`src/rtl/fetch_pc_gen_if.sv`:
```
// Fetch front-end bundle: redirect, I-cache request/response and decode-side
// instruction hand-off. The fetch unit takes the master side.
interface fetch_pc_gen_if #(
    parameter int WIDTH = 32
);
    logic             redirect_valid;
    logic [WIDTH-1:0] redirect_pc;
    logic             req_valid;
    logic             req_ready;
    logic [WIDTH-1:0] req_pc;
    logic             req_fire;
    logic             resp_valid;
    logic [WIDTH-1:0] resp_inst;
    logic             inst_valid;
    logic [WIDTH-1:0] inst;
    logic [WIDTH-1:0] inst_pc;
    logic             decode_ready;

    modport master (
        input  redirect_valid, redirect_pc, req_ready, resp_valid, resp_inst, decode_ready,
        output req_valid, req_pc, req_fire, inst_valid, inst, inst_pc
    );

    modport slave (
        output redirect_valid, redirect_pc, req_ready, resp_valid, resp_inst, decode_ready,
        input  req_valid, req_pc, req_fire, inst_valid, inst, inst_pc
    );
endinterface

```
`src/rtl/fetch_pc_gen.sv`:
```
// Next-PC generator and single-outstanding I-cache fetch controller with a
// one-entry instruction register toward decode and stale-response killing.
module fetch_pc_gen #(
    parameter int               WIDTH  = 32,
    parameter logic [WIDTH-1:0] PC_RST = WIDTH'(32'h1c00_0000)
) (
    input  logic           clk,
    input  logic           rst,
    fetch_pc_gen_if.master bus
);
    typedef enum logic [1:0] {
        S_REQ  = 2'd0,
        S_WAIT = 2'd1,
        S_KILL = 2'd2
    } state_t;

    localparam logic [WIDTH-1:0] ALIGN_MASK = ~WIDTH'(3);

    state_t           state;
    state_t           state_next;
    logic [WIDTH-1:0] pc;
    logic [WIDTH-1:0] inflight_pc;
    logic             inst_valid_q;
    logic [WIDTH-1:0] inst_q;
    logic [WIDTH-1:0] inst_pc_q;

    logic             buf_free;
    logic             req_valid;
    logic             req_fire;
    logic             load;
    logic [WIDTH-1:0] redirect_tgt;

    assign buf_free     = !inst_valid_q || bus.decode_ready;
    // req_valid deliberately excludes req_ready so the cache can depend on it.
    assign req_valid    = (state == S_REQ) && !bus.redirect_valid && buf_free;
    assign req_fire     = req_valid && bus.req_ready;
    assign load         = (state == S_WAIT) && bus.resp_valid && !bus.redirect_valid;
    assign redirect_tgt = bus.redirect_pc & ALIGN_MASK;

    assign bus.req_valid  = req_valid;
    assign bus.req_fire   = req_fire;
    assign bus.req_pc     = pc;
    assign bus.inst_valid = inst_valid_q;
    assign bus.inst       = inst_q;
    assign bus.inst_pc    = inst_pc_q;

    // NOTE: sequential state uses non-blocking assignments so every register
    // samples the pre-edge values, independent of statement order.
    always_ff @(posedge clk) begin
        if (!rst) begin
            state <= S_REQ;
        end else begin
            state <= state_next;
        end
    end

    // NOTE: next state gets its default before the case so no path leaves it
    // unassigned, which would otherwise infer a latch.
    always_comb begin
        state_next = state;
        unique case (state)
            S_REQ: begin
                if (req_fire) state_next = S_WAIT;
            end
            S_WAIT: begin
                if (bus.resp_valid)          state_next = S_REQ;
                else if (bus.redirect_valid) state_next = S_KILL;
            end
            S_KILL: begin
                if (bus.resp_valid) state_next = S_REQ;
            end
            default: state_next = S_REQ;
        endcase
    end

    // Redirect outranks everything: it reloads the PC and flushes the output.
    always_ff @(posedge clk) begin
        if (!rst) begin
            pc           <= PC_RST & ALIGN_MASK;
            inflight_pc  <= '0;
            inst_valid_q <= 1'b0;
            inst_q       <= '0;
            inst_pc_q    <= '0;
        end else begin
            if (bus.redirect_valid) begin
                pc <= redirect_tgt;
            end else if (req_fire) begin
                pc <= pc + WIDTH'(4);
            end

            if (req_fire) begin
                inflight_pc <= pc;
            end

            if (bus.redirect_valid) begin
                inst_valid_q <= 1'b0;
            end else if (load) begin
                inst_valid_q <= 1'b1;
            end else if (bus.decode_ready) begin
                inst_valid_q <= 1'b0;
            end

            if (load) begin
                inst_q    <= bus.resp_inst;
                inst_pc_q <= inflight_pc;
            end
        end
    end
endmodule

```
`src/flat_wrapper.sv`:
```
// flat-port wrapper written by rule: the top's interface ports become plain ports
module fetch_pc_gen_flat 
#(
    parameter int               WIDTH  = 32,
    parameter logic [WIDTH-1:0] PC_RST = WIDTH'(32'h1c00_0000)
)
  (clk, rst, bus_redirect_valid, bus_redirect_pc, bus_req_ready, bus_resp_valid, bus_resp_inst, bus_decode_ready, bus_req_valid, bus_req_pc, bus_req_fire, bus_inst_valid, bus_inst, bus_inst_pc);
  fetch_pc_gen_if #(.WIDTH(WIDTH)) bus_i ();
  input  logic clk;
  input  logic rst;
  input wire logic [$bits(bus_i.redirect_valid)-1:0] bus_redirect_valid;
  input wire logic [$bits(bus_i.redirect_pc)-1:0] bus_redirect_pc;
  input wire logic [$bits(bus_i.req_ready)-1:0] bus_req_ready;
  input wire logic [$bits(bus_i.resp_valid)-1:0] bus_resp_valid;
  input wire logic [$bits(bus_i.resp_inst)-1:0] bus_resp_inst;
  input wire logic [$bits(bus_i.decode_ready)-1:0] bus_decode_ready;
  output wire logic [$bits(bus_i.req_valid)-1:0] bus_req_valid;
  output wire logic [$bits(bus_i.req_pc)-1:0] bus_req_pc;
  output wire logic [$bits(bus_i.req_fire)-1:0] bus_req_fire;
  output wire logic [$bits(bus_i.inst_valid)-1:0] bus_inst_valid;
  output wire logic [$bits(bus_i.inst)-1:0] bus_inst;
  output wire logic [$bits(bus_i.inst_pc)-1:0] bus_inst_pc;
  assign bus_i.redirect_valid = bus_redirect_valid;
  assign bus_i.redirect_pc = bus_redirect_pc;
  assign bus_i.req_ready = bus_req_ready;
  assign bus_i.resp_valid = bus_resp_valid;
  assign bus_i.resp_inst = bus_resp_inst;
  assign bus_i.decode_ready = bus_decode_ready;
  assign bus_req_valid = bus_i.req_valid;
  assign bus_req_pc = bus_i.req_pc;
  assign bus_req_fire = bus_i.req_fire;
  assign bus_inst_valid = bus_i.inst_valid;
  assign bus_inst = bus_i.inst;
  assign bus_inst_pc = bus_i.inst_pc;
  fetch_pc_gen #(.WIDTH(WIDTH), .PC_RST(PC_RST)) u_core (.clk(clk), .rst(rst), .bus(bus_i));
endmodule
```
`config.mk`:
```
export PLATFORM = ihp-sg13g2
export DESIGN_NAME = fetch_pc_gen_flat
export DESIGN_NICKNAME = d
export VERILOG_FILES = /design/src/rtl/fetch_pc_gen_if.sv /design/src/rtl/fetch_pc_gen.sv /design/src/flat_wrapper.sv
export SDC_FILE = /design/constraint.sdc
export NUM_CORES = 1
export LEC_CHECK = 0
export ABC_AREA = 1
export BUFFER_PORTS_ARGS = -buffer_cell sg13g2_buf_2
export CAP_MARGIN = 20
export CORE_MARGIN = 18
export CORE_UTILIZATION = 53
export DETAILED_ROUTE_END_ITERATION = 16
export PLACE_DENSITY_LB_ADDON = 0.2
export SYNTH_ARGS = -nofsm -noshare
export SYNTH_HDL_FRONTEND = slang
export SYNTH_SLANG_ARGS = --single-unit
```
`constraint.sdc`:
```
create_clock -name clk -period 3 [get_ports clk]
set_clock_uncertainty 0.05 [all_clocks]
set_input_delay 0.3 -clock clk [delete_from_list [all_inputs] [get_ports clk]]
set_output_delay 0.3 -clock clk [all_outputs]
set_load 0.1 [all_outputs]
```
==> metrics.md, run 1 <==
| Metric | Value |
|---|---|
| CTS root buf | `buf_8` |
| Top cells by area, synth | `dfrbpq_1, a21oi_1, o21ai_1` |
| Die area | `about 30000 sq um` |
| Post-cts gate resize count | `0` |
| Outcome | `finished with violations` |
| Least-Margin Pin Slew | `approximately 310 ps` |
| CTS Hold Bufs | `0` |
| Pwr Density | `347 nW/um^2` |
| Io pins | `between 150 and 200` |
| WP data required | `about 3200 ps` |
| Setup crit start kind | `register` |
| Worst Min Path Start | `bus_redirect_pc[2]` |
| H-tree depth | `5` |
| GR Util Metal2 | `about a quarter` |
| Row count | `36` |
| Final setup fails | `0` |
| Crit path buffers/inverters | `1` |
| Worst rel slew slack | `87.6%` |
| Core area | `~19000 sq um` |
| Die height | `between 150 and 200 microns` |
| Synth warn | `1` |
| CTS tree | `built` |
| Die W | `~180 microns` |
| Failing checks | `fanout limit` |
| Metal3 Use GR | `between 15 and 20%` |
| CP dominant cell by count | `nor3_2` |
| Worst hold slack | `81.0 ps` |
| Initial core utilization | `between 50 and 60%` |
| R2r setup slk | `between 200 and 300 ps` |
| Skew-Pair Late Insertion Delay | `~360 ps` |
| Initial antenna violation count | `0` |
| Clock sinks | `125` |
| Final period util | `90.3%` |
| Hold path depth | `3` |
| Mapped Cells | `around 640` |
| WL/cell | `around 23 microns` |
| Setup TNS | `0 ps` |
| Layout Nets | `1059` |
| Max Buffers Root-to-Sink | `3` |
| Synth area leader | `dfrbpq_1` |
| RSZ-0062 raised after global routing | `false` |
| Area delta synth->final | `38.5%` |
| N_diodes | `0` |
| Most crowded layer after global routing | `Metal2` |
| Most numerous cell in the Yosys netlist | `dfrbpq_1` |
| Critical Path AT | `2900 ps` |
| Post-Route WL | `between 20 and 25 mm` |
| Post-CTS Setup Bufs | `0` |
| Max-fanout violation count | `1` |
| Max-cap viol count | `0` |
| Post-DRT Antenna Nets | `0` |
| Final worst path period need | `2710 ps` |
| Largest net degree at the start of global routing | `17` |
| Total CTS buffers | `just under 50` |
| Top-area cell type share of the netlist area | `about three fifths` |
| DRC violations left | `0` |
| Tap Cells | `0` |
| DP HPWL | `roughly 17 mm` |
| Worst R2R Path Depth | `16` |
| Global router's overall resource usage | `9.83%` |
| Post-synthesis cell area | `about 10000 sq um` |
| Hold EP | `u_core.bus.req_pc[2]` |
| Max incr delay on CP | `around 280 ps` |
| Vias in the first global route | `about 5500` |
| Worst Path Max Fanout | `6` |
| FF-to-FF Start | `u_core.bus.req_pc[2]` |
| Worst-path cell chain | `nand2_2 -> nor3_2 -> nand4_1 -> nor3_2 -> nand4_1 -> nor3_2 -> nand4_1 -> nor3_2 -> nand4_1 -> nor3_2 -> inv_2 -> nor2_2 -> nand2b_2 -> nand2_1 -> nand2_2 -> a21oi_2` |
| WS Path Type | `register to register` |
| Hold Vio Cnt, Final | `0` |
| DR pass1 iterations | `4` |
| Drt via density | `between 5 and 6` |
| CP Capture Type | `register` |
| Sequential area share after synthesis | `59.1%` |
| Most instantiated cells after synthesis | `dfrbpq_1, a21oi_1, inv_1` |
| Peak supply drop | `around 3400 uV` |
| Fmax | `between 300 and 400 MHz` |
| Layout cell share with drive strength beyond 1 | `between 20% and 30%` |
| Avg Cell Area, Syn | `~16 sq um` |
| Grt total ovfl | `0` |
| Via count | `between 5000 and 6000` |
| Global Route Metal4 Usage | `less than 1%` |
| Leakage power | `around 390 nW` |
| Final core occ | `approximately 76%` |
| Synthesized flop and latch total | `around 130` |
| Synth cell types | `27` |
| Ys flop type | `dfrbpq_1` |
| RD Place Congestion | `between 0.5 and 0.6` |
| Hold crit path type | `input pin to register` |
| DRT iter0 DRCs | `roughly 320` |
| R2R Path End | `u_core.bus.req_pc[29]` |
| Reg clk slew, reported paths | `20 ps` |
| Final Max Tran Viols | `0` |
| Port Buf Inserts | `about 160` |
| Slowest-stage cell, CP | `nand4_1` |
| First-pass GRT wire length | `35.0 mm` |
| Critical path's top delay family | `simple AND/OR/NAND/NOR gates` |
==> sequential cells by signal, indices dropped and copies added (netlist names) <==
register,count
u_core.bus.inst_valid,1
u_core.inflight_pc,30
u_core.bus.req_pc,30
u_core.bus.inst,32
u_core.state,2
u_core.bus.inst_pc,30
==> placed cells by master (no fill, tap or decap), types with 3 or more instances in the layout <==
master / instances
nor2_1: 15
nand2_2: 3
nand4_1: 5
buf_8: 33
a22oi_1: 23
nand2b_1: 9
nor3_2: 5
nand2_1: 33
buf_1: 59
buf_2: 162
o21ai_1: 92
tiehi: 125
a21oi_1: 122
dfrbpq_1: 125
a221oi_1: 5
inv_1: 113
tielo: 4
nand3_1: 25
nor3_1: 3
buf_16: 16
==> cell families (layout without fill, tap and decap cells) <==
logic type      after synthesis  after routing  share of synthesized area [%]
xor+xnor                      4              4                          0.560
flops                       125            125                           59.1
simple gates                105            105                           8.98
compound gates              243            243                           22.0
buf+inv                     159            384                           9.23
other cells                   2            129                          0.140
==> worst max path at each step <==
stage	startpoint	to	slack, ps	depth (start not counted)
final	u_core.bus.req_pc[2]	u_core.bus.req_pc[29]	290	16
after global routing	u_core.bus.req_pc[2]	u_core.bus.req_pc[27]	30	16
after CTS	u_core.bus.req_pc[2]	u_core.bus.req_pc[29]	320	16
after detailed placement	u_core.bus.req_pc[2]	u_core.bus.req_pc[29]	320	16
after global placement	u_core.bus.req_pc[2]	u_core.bus.req_pc[29]	490	16
after floorplan	u_core.bus.req_pc[2]	u_core.bus.req_pc[29]	410	16
==> routing by layer <==
metal | routed length [microns] | vias to the layer above
Metal5 | 14 | -
Metal2 | 11500 | 2338
Metal1 | - | 2792
Metal4 | 513 | 2
Metal3 | 10500 | 100
==> area by class of cell <==
class / count / area (sq um)
clock buffers: 49 / 1500
clock inverters: 3 / 16.3
fillers: 844 / 4590
inverters: 111 / 606
multi-input cells: 352 / 3270
flip-flops and latches: 125 / 6120
tie cells: 129 / 936
repair buffers: 221 / 1900
==> through the flow <==
stage	area, sq um	setup WS [ps]	total power (W)	std cells
floorplan	11300	406	0.00268	765
global placement	12800	490	0.00278	938
detailed placement	12800	325	0.00279	938
CTS	14400	322	0.00499	990
global route	14400	28.4	0.00511	990
finish	14400	290	0.00498	990
==> tightest hold or removal path, delay by kind of cell <==
| kind | cells | cell delay (ps) |
|---|---|---|
| buffers and inverters | 1 | 70 |
| AO/OA/AOI/OAI | 1 | 60 |
| AND/OR/NAND/NOR | 1 | 30 |
==> where the power goes <==
part / switching (W) / total [W] / internal, W
combinational: 0.000304 / 0.000400 / 0.0000959
clock: 0.000616 / 0.00220 / 0.00158
sequential: 0.0000356 / 0.00238 / 0.00235
total: 0.000955 / 0.00498 / 0.00402
(Power assumes the default switching activity.)
==> inputs of run 2 (changes only) <==
CELL_PAD_IN_SITES_DETAIL_PLACEMENT = 2   (was default)
CELL_PAD_IN_SITES_GLOBAL_PLACEMENT = 2   (was default)
CORE_UTILIZATION = 34   (was 53)
==> metrics.md, run 2 (synthesis results as in run 1) <==
| Metric | Value |
|---|---|
| Total CTS buffers | `slightly below 50` |
| Leakage power | `about 1000 nW` |
| Die height | `approximately 210 microns` |
| DP HPWL | `21.5 mm` |
| Io pins | `169` |
| Worst Path Max Fanout | `6` |
| Fmax | `between 300 and 400 MHz` |
| Post-DP Area | `around 13000 sq um` |
| Commonest non-fill, non-tap cells in the layout | `buf_2, dfrbpq_1, tiehi` |
| Hold Vio Cnt, Final | `0` |
| CP Capture Type | `register` |
| Global router's overall resource usage | `between 8 and 9%` |
| CP dominant cell by count | `nor3_2` |
| Final period util | `between 80% and 90%` |
| Final setup fails | `0` |
| Failing checks | `fanout limit` |
| Largest register FFs | `32` |
| Crit path buffers/inverters | `2` |
| DRC violations left | `0` |
| Die W | `around 210 microns` |
| Via count | `roughly 5300` |
| RD Place Congestion | `roughly 0.57` |
| Peak supply drop | `a little under 10000 uV` |
| Port Buf Inserts | `162` |
| Layout cell share with drive strength beyond 1 | `~22%` |
| Max-cap viol count | `0` |
| Grt total ovfl | `0` |
| Layout Nets | `approximately 1100` |
| Max-fanout violation count | `1` |
| Dpl ws | `340 ps` |
| Critical path's top delay family | `simple AND/OR/NAND/NOR gates` |
| Initial core utilization | `between 30% and 40%` |
| Final Non-Filler Cells | `~1000` |
| Pwr Density | `347 nW/um^2` |
| Least-Margin Pin Slew | `~320 ps` |
| WP data required | `about 3200 ps` |
| Filler cell count | `about 1900` |
| Initial antenna violation count | `0` |
| Tap Cells | `0` |
| DRT iter0 DRCs | `around 190` |
| Critical Path AT | `~2900 ps` |
| Worst-path cell chain | `nand2_2 -> nor3_2 -> nand4_1 -> nor3_2 -> nand4_1 -> nor3_2 -> nand4_1 -> buf_2 -> nor3_2 -> nand4_1 -> nor3_2 -> inv_2 -> nor2_2 -> nand2_2 -> nand2_1 -> nand3_1 -> nand2_1` |
| Vias in the first global route | `~6000` |
| First-pass GRT wire length | `41.9 mm` |
| Setup TNS | `0 ps` |
| Core area | `between 20000 and 30000 sq um` |
| Max Buffers Root-to-Sink | `3` |
| Final Max Tran Viols | `0` |
| Reg clk slew, reported paths | `~20 ps` |
| Die area | `between 40000 and 50000 sq um` |
| Drt via density | `5.34` |
| Slowest-stage cell, CP | `nand4_1` |
| Max incr delay on CP | `between 200 and 300 ps` |
| CTS root buf | `buf_8` |
| Post-Route WL | `between 20 and 30 mm` |
| Final Cell Area | `between 10000 and 15000 sq um` |
| WS Path Type | `register to register` |
| DR pass1 iterations | `4` |
| Final worst path period need | `~2700 ps` |
| Row count | `between 40 and 50` |
| Largest net degree at the start of global routing | `17` |
| Hold crit path type | `input pin to register` |
| Skew-Pair Late Insertion Delay | `roughly 380 ps` |
| Outcome | `finished with violations` |
| H-tree depth | `5` |
| Post-DRT Antenna Nets | `0` |
| CTS tree | `built` |
| N_diodes | `0` |
| Setup crit start kind | `register` |
| Most common cell after layout, fill and taps aside | `buf_2` |
| R2r setup slk | `320 ps` |
| WL/cell | `27.5 microns` |
| CTS Hold Bufs | `0` |
| Area delta synth->final | `39.3%` |
| Placed Cells | `~940` |
| Clock sinks | `125` |
| Worst rel slew slack | `between 80% and 90%` |
| PnR worst setup slack | `318 ps` |
run 2: cell count changes in the layout (fill, tap and decap cells not counted):
cell	previous run	this run
buf_1	59	64
buf_16	16	17
run 2: per-layer routing:
layer	vias to the layer above	global-route usage (%)	routed length, microns
Metal5	-	0	0
Metal1	2827	-	-
Metal2	2456	19.4	14400
Metal3	40	13.9	12700
Metal4	0	0.0499	205
run 2: worst paths after layout:
kind | start | endpoint | depth (start not counted)
worst max-delay path | u_core.bus.req_pc[2] | u_core.bus.req_pc[28] | 17
worst min-delay path | bus_redirect_pc[2] | u_core.bus.req_pc[2] | 3
worst max register to register | u_core.bus.req_pc[2] | u_core.bus.req_pc[28] | 17
worst min register to register | u_core.bus.inst_pc[28] | u_core.bus.inst_pc[28] | 2
run 2: worst register-to-register path, stage by stage (launching register included):
cell and delay, ps:
dfrbpq_1 240, nand2_2 110, nor3_2 150, nand4_1 270, nor3_2 130, nand4_1 230, nor3_2 140, nand4_1 140
buf_2 120, nor3_2 90, nand4_1 230, nor3_2 190, inv_2 80, nor2_2 110, nand2_2 80, nand2_1 40
nand3_1 80, nand2_1 60
run 2: final cells by class:
cell class | count | area, sq um | share of cell area, %
clock inverters | 3 | 16.3 | 0.113
flip-flops and latches | 125 | 6120 | 42.4
tie cells | 129 | 936 | 6.49
clock buffers | 49 | 1500 | 10.4
multi-input cells | 352 | 3270 | 22.6
repair buffers | 227 | 1980 | 13.7
inverters | 111 | 606 | 4.20
run 2: what timing repair did:
item | 4_1_cts | 5_1_grt
setup endpoints to repair | 0 | 5
setup buffers | 0 | 5
hold endpoints to repair | 0 | 0
gates resized for setup | 0 | 0
run 2: where the power goes:
part | internal, W | switching [W] | total (W)
logic | 0.0000987 | 0.000313 | 0.000412
registers | 0.00235 | 0.0000375 | 0.00238
clock network | 0.00158 | 0.000630 | 0.00221
total | 0.00402 | 0.000980 | 0.00501
run 2: metrics by stage:
stage | utilization, % | total power (W) | hold WS [ps]
after global routing | 48.7 | 0.00516 | 41.9
final | 48.7 | 0.00501 | 85.3
after floorplan | - | 0.00268 | 217
after CTS | 48.6 | 0.00504 | 62.7
after global placement | 43.4 | 0.00279 | 225
after detailed placement | 43.4 | 0.00281 | 229
==> inputs of run 3 (changes only) <==
CORE_ASPECT_RATIO = 0.5   (was default)
==> metrics.md, run 3 (synthesis results as in run 1) <==
| Metric | Value |
|---|---|
| Fmax | `between 300 and 400 MHz` |
| N_diodes | `0` |
| Worst rel slew slack | `81.8%` |
| CTS Hold Bufs | `0` |
| Gate power share | `8.2%` |
| Largest register FFs | `32` |
| Critical Path AT | `~2800 ps` |
| Max Buffers Root-to-Sink | `3` |
| Tap Cells | `0` |
| First-pass GRT wire length | `42.5 mm` |
| Hold crit path type | `input pin to register` |
| RD Place Congestion | `0.507` |
| Internal power | `roughly 0.0040 W` |
| Clock sinks | `about 130` |
| DP HPWL | `21.4 mm` |
| Layout Nets | `approximately 1100` |
| Initial core utilization | `between 30% and 40%` |
| CP startpoint | `u_core.bus.req_pc[2]` |
| DRC violations left | `0` |
| Skew-Pair Late Insertion Delay | `370 ps` |
| Sw frac | `20.1%` |
| Final Max Tran Viols | `0` |
| Layout cell share with drive strength beyond 1 | `around 22%` |
| FF-to-FF Start | `u_core.bus.req_pc[2]` |
| Worst Path Max Fanout | `6` |
| Pwr Density | `349 nW/um^2` |
| Failing checks | `fanout limit` |
| Drt via density | `roughly 5.2` |
| Row count | `32` |
| DRT iter0 DRCs | `186` |
| Final worst path period need | `roughly 2600 ps` |
| Dpl ws | `between 200 and 300 ps` |
| Net switching power | `between 0.001 and 0.0015 W` |
| Grt total ovfl | `0` |
| Largest net degree at the start of global routing | `17` |
| Die height | `around 160 microns` |
| Slowest-stage cell, CP | `dfrbpq_1` |
| Placed Cells | `944` |
| Peak supply drop | `between 6000 and 7000 uV` |
| Setup crit start kind | `register` |
| Worst Min Path Start | `bus_redirect_pc[27]` |
| Max-cap viol count | `0` |
| Post-DRT Antenna Nets | `0` |
| Reg clk slew, reported paths | `roughly 30 ps` |
| Worst-path cell chain | `nand2_2 -> nor3_2 -> nand4_1 -> nor3_2 -> nand4_1 -> nor3_2 -> nand4_1 -> buf_2 -> nor3_2 -> nand4_1 -> nor3_2 -> inv_2 -> nor2_2 -> nand2_2 -> nand2_1 -> nand3_1 -> nand2_1` |
| Setup TNS | `0 ps` |
| Final Non-Filler Cells | `998` |
| Final period util | `87.6%` |
| Power share of the clock group | `44.5%` |
| Port Buf Inserts | `approximately 160` |
| Die area | `around 45000 sq um` |
| Commonest non-fill, non-tap cells in the layout | `buf_2, dfrbpq_1, tiehi` |
| CP dominant cell by count | `nor3_2` |
| WP data required | `roughly 3200 ps` |
| CTS tree | `built` |
| Most common cell after layout, fill and taps aside | `buf_2` |
| Filler cell count | `1918` |
| Initial antenna violation count | `0` |
| CP Capture Type | `register` |
| CTS root buf | `buf_8` |
| Final Cell Area | `14400 sq um` |
| Vias in the first global route | `5866` |
| Global router's overall resource usage | `around 8.1%` |
| Post-CTS Setup Bufs | `0` |
| H-tree depth | `5` |
| Die W | `around 280 microns` |
| Max incr delay on CP | `around 250 ps` |
| Outcome | `finished with violations` |
| Post-cts gate resize count | `0` |
| DR pass1 iterations | `4` |
| Hold Vio Cnt, Final | `0` |
| WS Path Type | `register to register` |
| Max-fanout violation count | `1` |
| Final setup fails | `0` |
| Post-Route WL | `roughly 27 mm` |
| Leakage power | `about 1000 nW` |
| Via count | `~5200` |
| Core area | `29800 sq um` |
| Least-Margin Pin Slew | `between 400 and 500 ps` |
| WL/cell | `around 27 microns` |
| Area delta synth->final | `39.1%` |
| Io pins | `169` |
| Post-DP Area | `between 10000 and 15000 sq um` |
| Total CTS buffers | `~50` |
| PnR worst setup slack | `~370 ps` |
| Flop pwr share | `between 40 and 50%` |
-- run 3: worst paths after layout --
path,to,slack [ps],depth (start not counted)
worst max-delay path,u_core.bus.req_pc[28],370,17
worst min-delay path,u_core.bus.req_pc[27],80,3
worst max register to register,u_core.bus.req_pc[28],370,17
worst min register to register,u_core.bus.inst[27],230,2
-- run 3: worst max-delay path: cells and delay by family, from the launching register on --
kind                   cells  cell delay, ps
and+or+nand+nor           15            2000
DFF                        1             250
buffers and inverters      2             200
-- run 3: layout make-up --
class	instances	area (sq um)	area share [%]
repair buffers	229	1960	13.6
multi-input cells	352	3270	22.7
inverters	111	606	4.20
clock buffers	49	1500	10.4
flip-flops and latches	125	6120	42.5
clock inverters	3	16.3	0.113
tie cells	129	936	6.50
-- run 3: power groups by stage --
stage / Sequential [W] / Clock [W] / Combinational, W
after detailed placement: 0.00240 / 0 / 0.000408
after global placement: 0.00240 / 0 / 0.000402
after global routing: 0.00239 / 0.00236 / 0.000446
final: 0.00238 / 0.00224 / 0.000411
after CTS: 0.00238 / 0.00227 / 0.000412
after floorplan: 0.00254 / 0 / 0.000141
-- run 3: stage by stage --
stage / hold WS [ps] / utilization (%) / power, W
final: 84.8 / 48.4 / 0.00503
after global routing: 70.7 / 48.4 / 0.00520
after CTS: 59.0 / 48.3 / 0.00506
after detailed placement: 229 / 43.2 / 0.00281
after global placement: 224 / 43.2 / 0.00280
after floorplan: 217 / - / 0.00268
-- run 3: layer usage --
layer	GRT usage [%]	wire length, microns	vias to the layer above
Metal5	0	0	-
Metal4	0	137	0
Metal3	12.8	11800	21
Metal2	20.5	15500	2355
Metal1	-	-	2817
